===== config.mk =====
export PLATFORM = ihp-sg13g2
export DESIGN_NAME = parity_stream_calc
export DESIGN_NICKNAME = d
export VERILOG_FILES = /design/src/rtl/parity_stream_calc.sv
export SDC_FILE = /design/constraint.sdc
export NUM_CORES = 1
export LEC_CHECK = 0
export BUFFER_PORTS_ARGS = -buffer_cell sg13g2_buf_4
export CAP_MARGIN = 20
export CORE_ASPECT_RATIO = 1.1
export CORE_MARGIN = 22
export CORE_UTILIZATION = 35
export CTS_CLUSTER_DIAMETER = 50
export DETAILED_ROUTE_END_ITERATION = 16
export GPL_ROUTABILITY_DRIVEN = 0
export SYNTH_ARGS = -nofsm -noshare
export SYNTH_HDL_FRONTEND = slang
export SYNTH_SLANG_ARGS = --single-unit

===== constraint.sdc =====
create_clock -name clk -period 2.2 [get_ports clk]
set_clock_uncertainty 0.2 [all_clocks]
set_input_delay 0.33 -clock clk [delete_from_list [all_inputs] [get_ports clk]]
set_output_delay 0.33 -clock clk [all_outputs]
set_load 0.005 [all_outputs]

===== src/rtl/parity_stream_calc.sv =====
// Streaming parity calculator: accumulates the XOR of every bit of a
// multi-word frame, applies even/odd mode and an optional check bit on the
// last beat, and holds a registered per-frame result until it is consumed.
module parity_stream_calc #(
  parameter int WIDTH = 32,
  parameter int CNT_W = 8
) (
  input  logic             clk,
  input  logic             rst,
  input  logic             in_valid,
  output logic             in_ready,
  input  logic [WIDTH-1:0] in_data,
  input  logic             in_last,
  input  logic             odd_mode,
  input  logic             chk_en,
  input  logic             chk_bit,
  output logic             word_parity,
  output logic             out_valid,
  input  logic             out_ready,
  output logic             out_parity,
  output logic             out_err,
  output logic [CNT_W-1:0] out_count,
  output logic             out_ovf
);

  typedef enum logic [1:0] {
    IDLE  = 2'd0,
    ACCUM = 2'd1,
    HOLD  = 2'd2
  } state_t;

  localparam logic [CNT_W-1:0] CNT_MAX = '1;

  // Saturating beat-count increment: sticks at the all-ones value.
  function automatic logic [CNT_W-1:0] sat_inc(input logic [CNT_W-1:0] v);
    return (v == CNT_MAX) ? v : v + CNT_W'(1);
  endfunction

  state_t           state_q, state_d;
  logic             acc_q, acc_d;
  logic [CNT_W-1:0] cnt_q, cnt_d;
  logic             ovf_q, ovf_d;
  logic             word_parity_q, word_parity_d;
  logic             out_parity_q, out_parity_d;
  logic             out_err_q, out_err_d;
  logic [CNT_W-1:0] out_count_q, out_count_d;
  logic             out_ovf_q, out_ovf_d;

  logic beat;
  logic wpar;

  assign in_ready    = (state_q != HOLD);
  assign out_valid   = (state_q == HOLD);
  assign beat        = in_valid & in_ready;
  assign wpar        = ^in_data;
  assign word_parity = word_parity_q;
  assign out_parity  = out_parity_q;
  assign out_err     = out_err_q;
  assign out_count   = out_count_q;
  assign out_ovf     = out_ovf_q;

  // Next-state and accumulator/result update; everything holds by default.
  always_comb begin
    state_d       = state_q;
    acc_d         = acc_q;
    cnt_d         = cnt_q;
    ovf_d         = ovf_q;
    word_parity_d = word_parity_q;
    out_parity_d  = out_parity_q;
    out_err_d     = out_err_q;
    out_count_d   = out_count_q;
    out_ovf_d     = out_ovf_q;
    case (state_q)
      // IDLE starts with acc/cnt/ovf cleared, so both states share one path.
      IDLE, ACCUM: begin
        if (beat) begin
          word_parity_d = wpar;
          acc_d         = acc_q ^ wpar;
          cnt_d         = sat_inc(cnt_q);
          ovf_d         = ovf_q | (cnt_q == CNT_MAX);
          if (in_last) begin
            state_d      = HOLD;
            out_parity_d = acc_q ^ wpar ^ odd_mode;
            out_err_d    = chk_en & (chk_bit ^ out_parity_d);
            out_count_d  = sat_inc(cnt_q);
            out_ovf_d    = ovf_q | (cnt_q == CNT_MAX);
          end else begin
            state_d = ACCUM;
          end
        end
      end
      HOLD: begin
        if (out_ready) begin
          state_d = IDLE;
          acc_d   = 1'b0;
          cnt_d   = '0;
          ovf_d   = 1'b0;
        end
      end
      default: state_d = IDLE;
    endcase
  end

  // State and result registers with synchronous clear.
  always_ff @(posedge clk) begin
    if (rst) begin
      state_q       <= IDLE;
      acc_q         <= 1'b0;
      cnt_q         <= '0;
      ovf_q         <= 1'b0;
      word_parity_q <= 1'b0;
      out_parity_q  <= 1'b0;
      out_err_q     <= 1'b0;
      out_count_q   <= '0;
      out_ovf_q     <= 1'b0;
    end else begin
      state_q       <= state_d;
      acc_q         <= acc_d;
      cnt_q         <= cnt_d;
      ovf_q         <= ovf_d;
      word_parity_q <= word_parity_d;
      out_parity_q  <= out_parity_d;
      out_err_q     <= out_err_d;
      out_count_q   <= out_count_d;
      out_ovf_q     <= out_ovf_d;
    end
  end

endmodule


; ---- Word level (Yosys, flattened, before mapping)
; Cells that the tools add are included.
[op_classes]
add_sub_neg = 1
n_eq_ne = 6
muxes = 13
n_bitwise = 6
reduce_logical = 8
[op_table]
columns = cell, count
row1 = $reduce_xor 32->1, 1
row2 = $mux 8, 3
row3 = $pmux 8 s2, 1
row4 = $add 8x1->8 const B, 1
row5 = $eq 8x8->1 const B, 1
row6 = $mux 2, 3
row7 = $reduce_and 3->1, 2
row8 = $ne 2x2->1 const B, 2
row9 = $pmux 1 s2, 2
row10 = $pmux 2 s2, 1
row11 = $reduce_and 2->1, 2
row12 = $mux 1, 3
row13 = $xor 1x1->1, 3
row14 = $and 1x1->1, 2
row15 = $eq 2x1->1 const B, 1
row16 = $eq 2x2->1 const B, 1
row17 = $logic_not 2->1, 1
row18 = $ne 2x1->1 const B, 1
row19 = $reduce_bool 2->1, 1
row20 = $reduce_or 2->1, 1
row21 = $or 1x1->1, 1
[word_totals]
reg_bits = 24
wordCells = 43

; ---- Logic depth before layout (Yosys ltp)
; Gate-level depths: netlist of the first run.
[logic_depth]
word_depth = 5
mapped_depth = 9

; ---- Worst setup path before layout of the first run
; OpenSTA, ideal clock, no wires.
[synth_timing]
path_type = input-to-reg
startpoint = input in_data[9]
endpoint = register out_err_q (netlist: out_err)
setup_time_ns = 0.123
t_arrival_ns = 1.226
setup_slack_ns = 0.650
path_stages = 7
path_buffers = 0
cell_sequence = xor2_1 -> xnor2_1 -> xnor2_1 -> xnor2_1 -> xnor2_1 -> mux2_1 -> nand4_1
[synth_via]
elab_chain_cells = 5
[synth_rtl]
columns = item, line
row1 = "start, declared", 12  ; input logic [WIDTH-1:0] in_data,
row2 = $reduce_xor 32->1, 55  ; assign wpar = ^in_data;
row3 = $xor 1x1->1 (2 in a row), 83  ; out_parity_d = acc_q ^ wpar ^ odd_mode;
row4 = $xor 1x1->1, 84  ; out_err_d = chk_en & (chk_bit ^ out_parity_d);
row5 = $and 1x1->1, 84
row6 = "end signal, assigned", 123  ; out_err_q <= out_err_d;
row7 = "end, declared", 45  ; logic out_err_q, out_err_d;
; Every way passes these cells.
; A chain may end at the register's enable or synchronous reset.

; ---- Worst setup path in the final report of the first run
[layout_timing]
startpoint = register cnt_q[2]
endpoint = register cnt_q[3]
[layout_via]
elab_chain_cells = 4
word_cells_on_any_way = 5
classes_between = add/sub (1) / eq/ne (1) / mux (3)
[layout_rtl]
columns = item, line
row1 = "start, declared", 41  ; logic [CNT_W-1:0] cnt_q, cnt_d;
row2 = "start signal, assigned", 119  ; cnt_q <= cnt_d;
row3 = $add 8x1->8 / $eq 8x8->1 (equally long branches), 36  ; return (v == CNT_MAX) ? v : v + CNT_W'(1);
row4 = $mux 8 (*), n/a
row5 = $mux 8 (*), 76  ; if (beat) begin
row6 = $pmux 8 s2 (*), 73  ; case (state_q)
; Every way passes the cells marked *; elsewhere a longest branch is shown, timed or not. The select of a mux whose other input is x is not followed.

==> flow_metrics.env, run 1 <==
export IMPL_status="complete, no violations"
export IMPL_synth_compound_area_share_pct=15.5
export IMPL_grt_max_degree=9
export IMPL_path_cells="nand4_1 > buf_1 > nor3_2 > and2_1 > nand2_2 > buf_1 > o21ai_1 > a22oi_1 > nor2_1"
export IMPL_root_buffer="buf_4"
export IMPL_first_pass_iters=4
export IMPL_synth_area_leader_cell="dfrbpq_1"
export IMPL_rsz0062_at_grt="no"
export IMPL_hold_path_class="reg2reg"
export IMPL_final_common_cell="buf_4"
export IMPL_utilization_pct=49.1
export IMPL_maxSlewHeadroom_pct=88.1
export IMPL_fanout_violations=0
export IMPL_placed_cells=253
export IMPL_synthXorXnorAreaFrac_pct=18.5
export IMPL_maxCapViolCount=0
export IMPL_yosys_cell_types_count=28
export IMPL_gr_total_overflow=0
export IMPL_regArea_um2=1180
export IMPL_taps=0
export IMPL_stdcell_count=258
export IMPL_r2r_start="cnt_q[2]"
export IMPL_finalSetupTns_ps=0
export IMPL_syn_avg_cell_area_um2=15.8
export IMPL_dieWidth_um=129
export IMPL_cts_setup_buffers=0
export IMPL_ctsHoldBuffers=0
export IMPL_min_period_ps=1630
export IMPL_whs_ps=70.2
export IMPL_row_count=24
export IMPL_startpoint_type="flip-flop"
export IMPL_grt_pass1_wl_mm=9.10
export IMPL_drive_gt1_share_pct=23.3
export IMPL_final_max_slew_viol_count=0
export IMPL_startpoint="cnt_q[2]"
export IMPL_period_share_pct=74.2
export IMPL_max_stage_delay_ps=240
export IMPL_clock_power_share_pct=16.0
export IMPL_slowest_stage="dfrbpq_1"
export IMPL_drc=0
export IMPL_final_cell_mix="buf_4, xnor2_1, dfrbpq_1, tiehi"
export IMPL_ys_ff_latch=24
export IMPL_pwr_share_seq_pct=58.0
export IMPL_yosysWarnings=1
export IMPL_fmax_mhz=613
export IMPL_io_buffers=53
export IMPL_cts_buffers=5
export IMPL_synth_comb_area_leader="XOR/XNOR gates"
export IMPL_path_class="reg2reg"
export IMPL_insertion_delay_ps=190
export IMPL_synth_ff_type="dfrbpq_1"
export IMPL_synth_simple_gate_area_share_pct=17.6
export IMPL_yosysSeqAreaShare_pct=42.7
export IMPL_drtIter0Drc=53
export IMPL_cp_required_ps=2070
export IMPL_initial_core_util_pct=36.1
export IMPL_nFillCells=461
export IMPL_crit_top_cell="buf_1"
export IMPL_grt_pass1_vias=1380
export IMPL_routed_wl_mm=5.99
export IMPL_synth_area_um2=2750
export IMPL_p_leak_nw=262
export IMPL_cts_clk_slew_worst_paths_ps=50
export IMPL_synth_top_area_share_pct=42.7
export IMPL_cts_resized=0
export IMPL_gr_usage_all_layers_pct=4.80
export IMPL_die_area_um2=17600
export IMPL_antenna_found_initial=0
export IMPL_yosys_top_cells_area="dfrbpq_1, xnor2_1, a21oi_1"
export IMPL_htreeDepth=2
export IMPL_syn_inst=174
export IMPL_cp_max_fo=7
export IMPL_hold_viol_final=0
export IMPL_tightest_slew_ps=299
export IMPL_vias_per_cell=5.08
export IMPL_antenna_cells=0
export IMPL_fin_nets=300
export IMPL_dp_hpwl_mm=4.96
export IMPL_rrSetupSlack_ps=570
export IMPL_arrival_ps=1500
export IMPL_min_from="state_q[1]"
export IMPL_synthMuxAreaShare_pct=0.659
export IMPL_io_pins=54
export IMPL_vias=1310
export IMPL_dp_slack_ps=448
export IMPL_p_comb_share_pct=26.0
export IMPL_p_per_area_nw_per_um2=295
export IMPL_syn_to_final_growth_pct=36.0
export IMPL_antenna_left=0
export IMPL_setup_viol=0
export IMPL_die_h_um=137
export IMPL_end_kind="flip-flop"
export IMPL_wl_per_cell_um=23.2
export IMPL_internal_power_mw=0.870
export IMPL_worst_slack_ps=568
export IMPL_clk_path_buf_depth=2
export IMPL_netSwitchingFraction_pct=21.2
export IMPL_p_sw_mw=0.235
export IMPL_cts_tree="done"
export IMPL_cts_sinks=24
export IMPL_ir_drop_mv=7.29
export IMPL_core_area_um2=7620
export IMPL_multi_input_area_um2=1440
==> logic make-up after synthesis <==
logic type,after synthesis
XOR/XNOR,35
buffers and inverters,14
AO/OA/AOI/OAI,44
other,1
multiplexers,1
flip-flops,24
AND/OR/NAND/NOR,55
==> cells in the mapped netlist, drive strengths merged (2+ instances only) <==
cell type	number
a21o	3
a21oi	17
a22oi	7
and2	4
and3	2
buf	8
dfrbpq	24
inv	6
nand2	10
nand2b	3
nand3	3
nand3b	2
nand4	3
nor2	17
nor2b	5
nor3	3
nor4	2
o21ai	16
xnor2	30
xor2	5
==> critical path, delay by kind of cell, from the launching register on <==
family / cells / cell delay [ps]
flops: 1 / 240
buf+inv: 2 / 300
compound gates: 2 / 150
simple gates: 5 / 620
==> final timing paths <==
kind,end,cells past startpoint
min reg2reg,state_q[0],1
max reg2reg,cnt_q[3],9
min,state_q[0],1
max,cnt_q[3],9
==> metal layers <==
| layer | track usage (%) | vias to the layer above | wire [um] |
|---|---|---|---|
| Metal5 | 0 | - | 0 |
| Metal2 | 13.9 | 545 | 3910 |
| Metal1 | - | 755 | - |
| Metal4 | 0 | 0 | 79 |
| Metal3 | 6.12 | 10 | 1990 |
==> state kept, by name, summed over array words and instances, names as in the netlist <==
| signal | cells |
|---|---|
| acc_q | 1 |
| out_ovf | 1 |
| ovf_q | 1 |
| out_parity | 1 |
| out_err | 1 |
| out_count | 8 |
| state_q | 2 |
| word_parity | 1 |
| cnt_q | 8 |
==> area by class of cell <==
type	instances	area share [%]
Multi-Input combinational cell	135	38.4
Sequential cell	24	31.4
Timing Repair Buffer	64	22.7
Tie cell	24	4.65
Clock buffer	5	1.94
Inverter	6	0.873
==> power groups by stage <==
stage / registers, mW / clock network (mW) / logic (mW)
after floorplan: 0.647 / 0 / 0.191
after detailed placement: 0.649 / 0 / 0.289
after global placement: 0.649 / 0 / 0.283
after global routing: 0.643 / 0.197 / 0.315
final: 0.641 / 0.177 / 0.287
after CTS: 0.641 / 0.183 / 0.292
==> metrics by stage <==
stage | total power, mW | cell area (um^2)
2_1_floorplan | 0.838 | 2920
3_3_place_gp | 0.932 | 3670
3_5_place_dp | 0.938 | 3670
4_1_cts | 1.12 | 3740
5_1_grt | 1.15 | 3740
6_report | 1.10 | 3740
Note: power is estimated with default switching activity, not from simulation.
==> inputs of run 2 (changes only) <==
- clock period: 2.2 -> 1.6 ns (I/O delays scaled with it)
==> run 2 against run 1 <==
Against the previous run:
- global-route usage fell by 0.064 points
- wire length down 3.3%
- sequential cell count did not move
- die area stayed put
- fmax is 11% higher
- register-to-register slack worse by 440 ps
- critical path depth is 2 lower
- final area increased by 1.5%
- largest cell class unchanged
==> flow_metrics.env, run 2 (synthesis gave the netlist of run 1 again) <==
export IMPL_drtIter0Drc=56
export IMPL_maxSlewHeadroom_pct=86.4
export IMPL_period_share_pct=92.0
export IMPL_status="complete, no violations"
export IMPL_io_buffers=53
export IMPL_drive_gt1_share_pct=23.7
export IMPL_rsz0062_at_grt="no"
export IMPL_end_kind="flip-flop"
export IMPL_min_period_ps=1470
export IMPL_vias=1326
export IMPL_r2r_cells=7
export IMPL_cts_clk_slew_worst_paths_ps=40
export IMPL_antenna_cells=0
export IMPL_cts_resized=0
export IMPL_path_depth=7
export IMPL_dp_hpwl_mm=4.90
export IMPL_r2r_start="cnt_q[2]"
export IMPL_rrSetupSlack_ps=130
export IMPL_nFillCells=474
export IMPL_fmax_mhz=680
export IMPL_initial_core_util_pct=36.1
export IMPL_vias_per_cell=5.06
export IMPL_startpoint_type="flip-flop"
export IMPL_dieWidth_um=129
export IMPL_fanout_violations=0
export IMPL_core_area_um2=7620
export IMPL_cp_top_family="simple AND/OR/NAND/NOR gates"
export IMPL_syn_to_final_growth_pct=38.0
export IMPL_path_class="reg2reg"
export IMPL_cp_max_fo=7
export IMPL_drc=0
export IMPL_gr_total_overflow=0
export IMPL_die_area_um2=17600
export IMPL_cts_buffers=5
export IMPL_final_common_cell="buf_4"
export IMPL_routed_wl_mm=5.79
export IMPL_first_pass_iters=3
export IMPL_fin_nets=304
export IMPL_insertion_delay_ps=190
export IMPL_finalSetupTns_ps=0
export IMPL_p_per_area_nw_per_um2=423
export IMPL_clk_path_buf_depth=2
export IMPL_io_pins=54
export IMPL_hold_path_class="in2reg"
export IMPL_cts_tree="done"
export IMPL_final_max_slew_viol_count=0
export IMPL_die_h_um=137
export IMPL_max_stage_delay_ps=240
export IMPL_antenna_left=0
export IMPL_p_total_mw=1.61
export IMPL_startpoint="cnt_q[2]"
export IMPL_tightest_slew_ps=341
export IMPL_slowest_stage="dfrbpq_1"
export IMPL_cts_setup_buffers=0
export IMPL_hold_viol_final=0
export IMPL_htreeDepth=2
export IMPL_wl_per_cell_um=22.1
export IMPL_grt_pass1_wl_mm=8.83
export IMPL_grt_pass1_vias=1374
export IMPL_maxCapViolCount=0
export IMPL_taps=0
export IMPL_setup_viol=0
export IMPL_p_leak_nw=258
export IMPL_worst_path_buf_inv=0
export IMPL_grt_max_degree=9
export IMPL_root_buffer="buf_4"
export IMPL_cts_sinks=24
export IMPL_row_count=24
export IMPL_final_cell_mix="buf_4, xnor2_1, dfrbpq_1, tiehi"
export IMPL_arrival_ps=1340
export IMPL_reg2reg_to="cnt_q[4]"
export IMPL_antenna_found_initial=0
export IMPL_gr_usage_all_layers_pct=4.73
export IMPL_ir_drop_mv=3.06
export IMPL_crit_path_end="cnt_q[4]"
export IMPL_cp_required_ps=1470
export IMPL_path_cells="nand4_1 > nor3_2 > and2_1 > nand2_2 > o21ai_1 > a22oi_1 > nor2_1"
==> run 2: cell types whose count changed in the layout (fill, tap and decap cells not counted), sizes merged <==
cell         delta
buf             +3
dlygate4sd3     +1
==> run 2: final cells by class <==
| cell class | instances | area (um^2) | area share [%] |
|---|---|---|---|
| Inverter | 6 | 32.7 | 0.860 |
| Tie cell | 24 | 174 | 4.58 |
| Clock buffer | 5 | 72.6 | 1.91 |
| Sequential cell | 24 | 1180 | 30.9 |
| Timing Repair Buffer | 68 | 905 | 23.8 |
| Multi-Input combinational cell | 135 | 1440 | 37.9 |
==> run 2: per-stage QoR <==
step | instances | utilization, % | setup slack (ps) | hold slack (ps) | area, um^2
floorplan | 197 | - | 129 | 45.3 | 2920
global placement | 256 | 48.7 | 42.4 | 60.9 | 3710
detailed placement | 256 | 48.7 | 15.1 | 58.0 | 3710
CTS | 262 | 49.9 | 112 | 44.9 | 3800
global route | 262 | 49.9 | 2.69 | 43.8 | 3800
finish | 262 | 49.9 | 128 | 52.6 | 3800
==> run 2: worst min path at each step <==
stage,startpoint,to,slack (ps),cells after the start
floorplan,state_q[1],state_q[0],50,1
global placement,state_q[1],state_q[0],60,1
detailed placement,state_q[1],state_q[0],60,1
CTS,in_valid,state_q[0],40,3
global route,in_valid,state_q[0],40,3
finish,in_valid,state_q[0],50,3
==> run 2: metal layers <==
layer   global-route usage (%)  routed length [um]  vias to the layer above
Metal1                       -                   -                      762
Metal2                    13.1                3640                      556
Metal3                    6.52                2110                        8
Metal4                       0                  42                        0
Metal5                       0                   0                        -
==> run 2: what timing repair did <==
| item | 4_1_cts | 5_1_grt |
|---|---|---|
| hold buffers | 1 | 0 |
| endpoints found under the hold margin | 4 | 0 |
| setup endpoints to repair | 0 | 0 |
==> run 2: report_power, final <==
part / total [mW] / switching [mW] / internal (mW)
clock network: 0.243 / 0.127 / 0.115
registers: 0.882 / 0.0168 / 0.865
logic: 0.481 / 0.190 / 0.292
==> run 2: worst register-to-register path, stage by stage, from the launching register on <==
cell and delay (ps):
dfrbpq_1 240, nand4_1 180, nor3_2 160, and2_1 200, nand2_2 140, o21ai_1 70, a22oi_1 90, nor2_1 80
==> inputs of run 3 (changes only) <==
- ABC_CLOCK_PERIOD_IN_PS: not set -> 1600
- CELL_PAD_IN_SITES_DETAIL_PLACEMENT: not set -> 0
- CELL_PAD_IN_SITES_GLOBAL_PLACEMENT: not set -> 1
- PLACE_DENSITY_LB_ADDON: not set -> 0.1
==> run 3 against run 2 <==
Against the previous run:
- total power down 5.3%
- largest cell class unchanged
- cell count grew 0.38%
- first-iteration DRC count down 3.6%
- core utilization down 0.14 points
- global-route usage about the same
- via count grew 2.0%
==> flow_metrics.env, run 3 (synthesis gave the netlist of run 1 again) <==
export IMPL_regArea_um2=1180
export IMPL_syn_to_final_growth_pct=37.6
export IMPL_grt_pass1_wl_mm=9.14
export IMPL_stdcell_count=263
export IMPL_arrival_ps=1330
export IMPL_ir_drop_mv=2.11
export IMPL_maxCapViolCount=0
export IMPL_core_area_um2=7620
export IMPL_drc=0
export IMPL_antenna_cells=0
export IMPL_final_area_um2=3790
export IMPL_dp_hpwl_mm=4.89
export IMPL_startpoint_type="flip-flop"
export IMPL_initial_core_util_pct=36.1
export IMPL_drive_gt1_share_pct=22.8
export IMPL_cts_sinks=24
export IMPL_vias=1352
export IMPL_die_area_um2=17600
export IMPL_insertion_delay_ps=190
export IMPL_hold_viol_final=0
export IMPL_io_buffers=53
export IMPL_p_per_area_nw_per_um2=401
export IMPL_path_cells="nand4_1 > nor3_2 > and2_1 > nand2_2 > o21ai_1 > a22oi_1 > nor2_1"
export IMPL_tightest_slew_ps=283
export IMPL_row_count=24
export IMPL_setup_viol=0
export IMPL_maxSlewHeadroom_pct=88.7
export IMPL_cts_clk_slew_worst_paths_ps=40
export IMPL_taps=0
export IMPL_clk_path_buf_depth=2
export IMPL_wl_per_cell_um=22.1
export IMPL_vias_per_cell=5.14
export IMPL_fin_nets=305
export IMPL_maxUsedRoutingLayer="Metal4"
export IMPL_cp_max_fo=6
export IMPL_metal2_length_mm=3.00
export IMPL_grt_max_degree=9
export IMPL_period_share_pct=91.6
export IMPL_r2r_cells=7
export IMPL_p_leak_nw=260
export IMPL_io_pins=54
export IMPL_dieWidth_um=129
export IMPL_whs_ps=51.9
export IMPL_gr_usage_all_layers_pct=4.75
export IMPL_htreeDepth=2
export IMPL_hold_path_class="in2reg"
export IMPL_status="complete, no violations"
export IMPL_routed_wl_mm=5.82
export IMPL_final_cell_mix="buf_4, xnor2_1, dfrbpq_1, tiehi"
export IMPL_final_max_slew_viol_count=0
export IMPL_hold_path_depth=3
export IMPL_die_h_um=137
export IMPL_placed_cells=257
export IMPL_antenna_left=0
export IMPL_cts_buffers=5
export IMPL_rsz0062_at_grt="no"
export IMPL_dp_slack_ps=-23.3
export IMPL_fmax_mhz=683
export IMPL_min_period_ps=1470
export IMPL_first_pass_iters=4
export IMPL_nFillCells=462
export IMPL_cts_tree="done"
export IMPL_multi_input_area_um2=1440
export IMPL_max_stage_delay_ps=240
export IMPL_wl_metal3_mm=2.81
export IMPL_slowest_stage="dfrbpq_1"
export IMPL_worst_slack_ps=135
export IMPL_final_common_cell="buf_4"
export IMPL_wl_metal4_um=19
export IMPL_drtIter0Drc=54
export IMPL_antenna_found_initial=0
export IMPL_path_class="reg2reg"
export IMPL_gr_total_overflow=0
export IMPL_cp_required_ps=1470
export IMPL_root_buffer="buf_4"
export IMPL_grt_pass1_vias=1452
export IMPL_fanout_violations=0
export IMPL_placedInstanceArea_um2=3700
export IMPL_end_kind="flip-flop"
run 3: routing by layer:
metal	track usage, %	vias up
Metal2	10.7	582
Metal1	-	762
Metal5	0	-
Metal3	8.46	8
Metal4	0	0
run 3: area by class of cell:
| type | instances | share of cell area (%) |
|---|---|---|
| multi-input cells | 135 | 38.0 |
| flip-flops and latches | 24 | 31.0 |
| repair buffers | 69 | 23.6 |
| tie cells | 24 | 4.60 |
| clock buffers | 5 | 1.92 |
| inverters | 6 | 0.862 |
run 3: path summary, 6_finish.rpt:
kind,startpoint,endpoint,slack (ps)
worst max-delay path,cnt_q[2],cnt_q[4],130
worst min-delay path,in_valid,state_q[0],50
worst max register to register,cnt_q[2],cnt_q[4],130
worst min register to register,state_q[1],state_q[0],80
run 3: stage by stage:
stage | TNS [ps] | util [%] | power [mW]
2_1_floorplan | 0 | - | 1.15
3_3_place_gp | -38.5 | 48.5 | 1.29
3_5_place_dp | -50.4 | 48.5 | 1.29
4_1_cts | 0 | 49.7 | 1.54
5_1_grt | 0 | 49.7 | 1.60
6_report | 0 | 49.7 | 1.52
run 3: timing repair:
item / CTS / global route
setup buffers: 0 / 0
hold endpoints to repair: 3 / 0
gates resized for setup: 0 / 0
hold buffers: 1 / 0
run 3: worst max-delay path, delay by kind of cell, from the launching register on:
family	cells	cell delay, ps
AO/OA/AOI/OAI	2	150
flip-flops	1	240
AND/OR/NAND/NOR	5	750
run 3: power breakdown:
part	switching [mW]	internal, mW
combinational	0.175	0.219
clock	0.129	0.115
sequential	0.0171	0.864
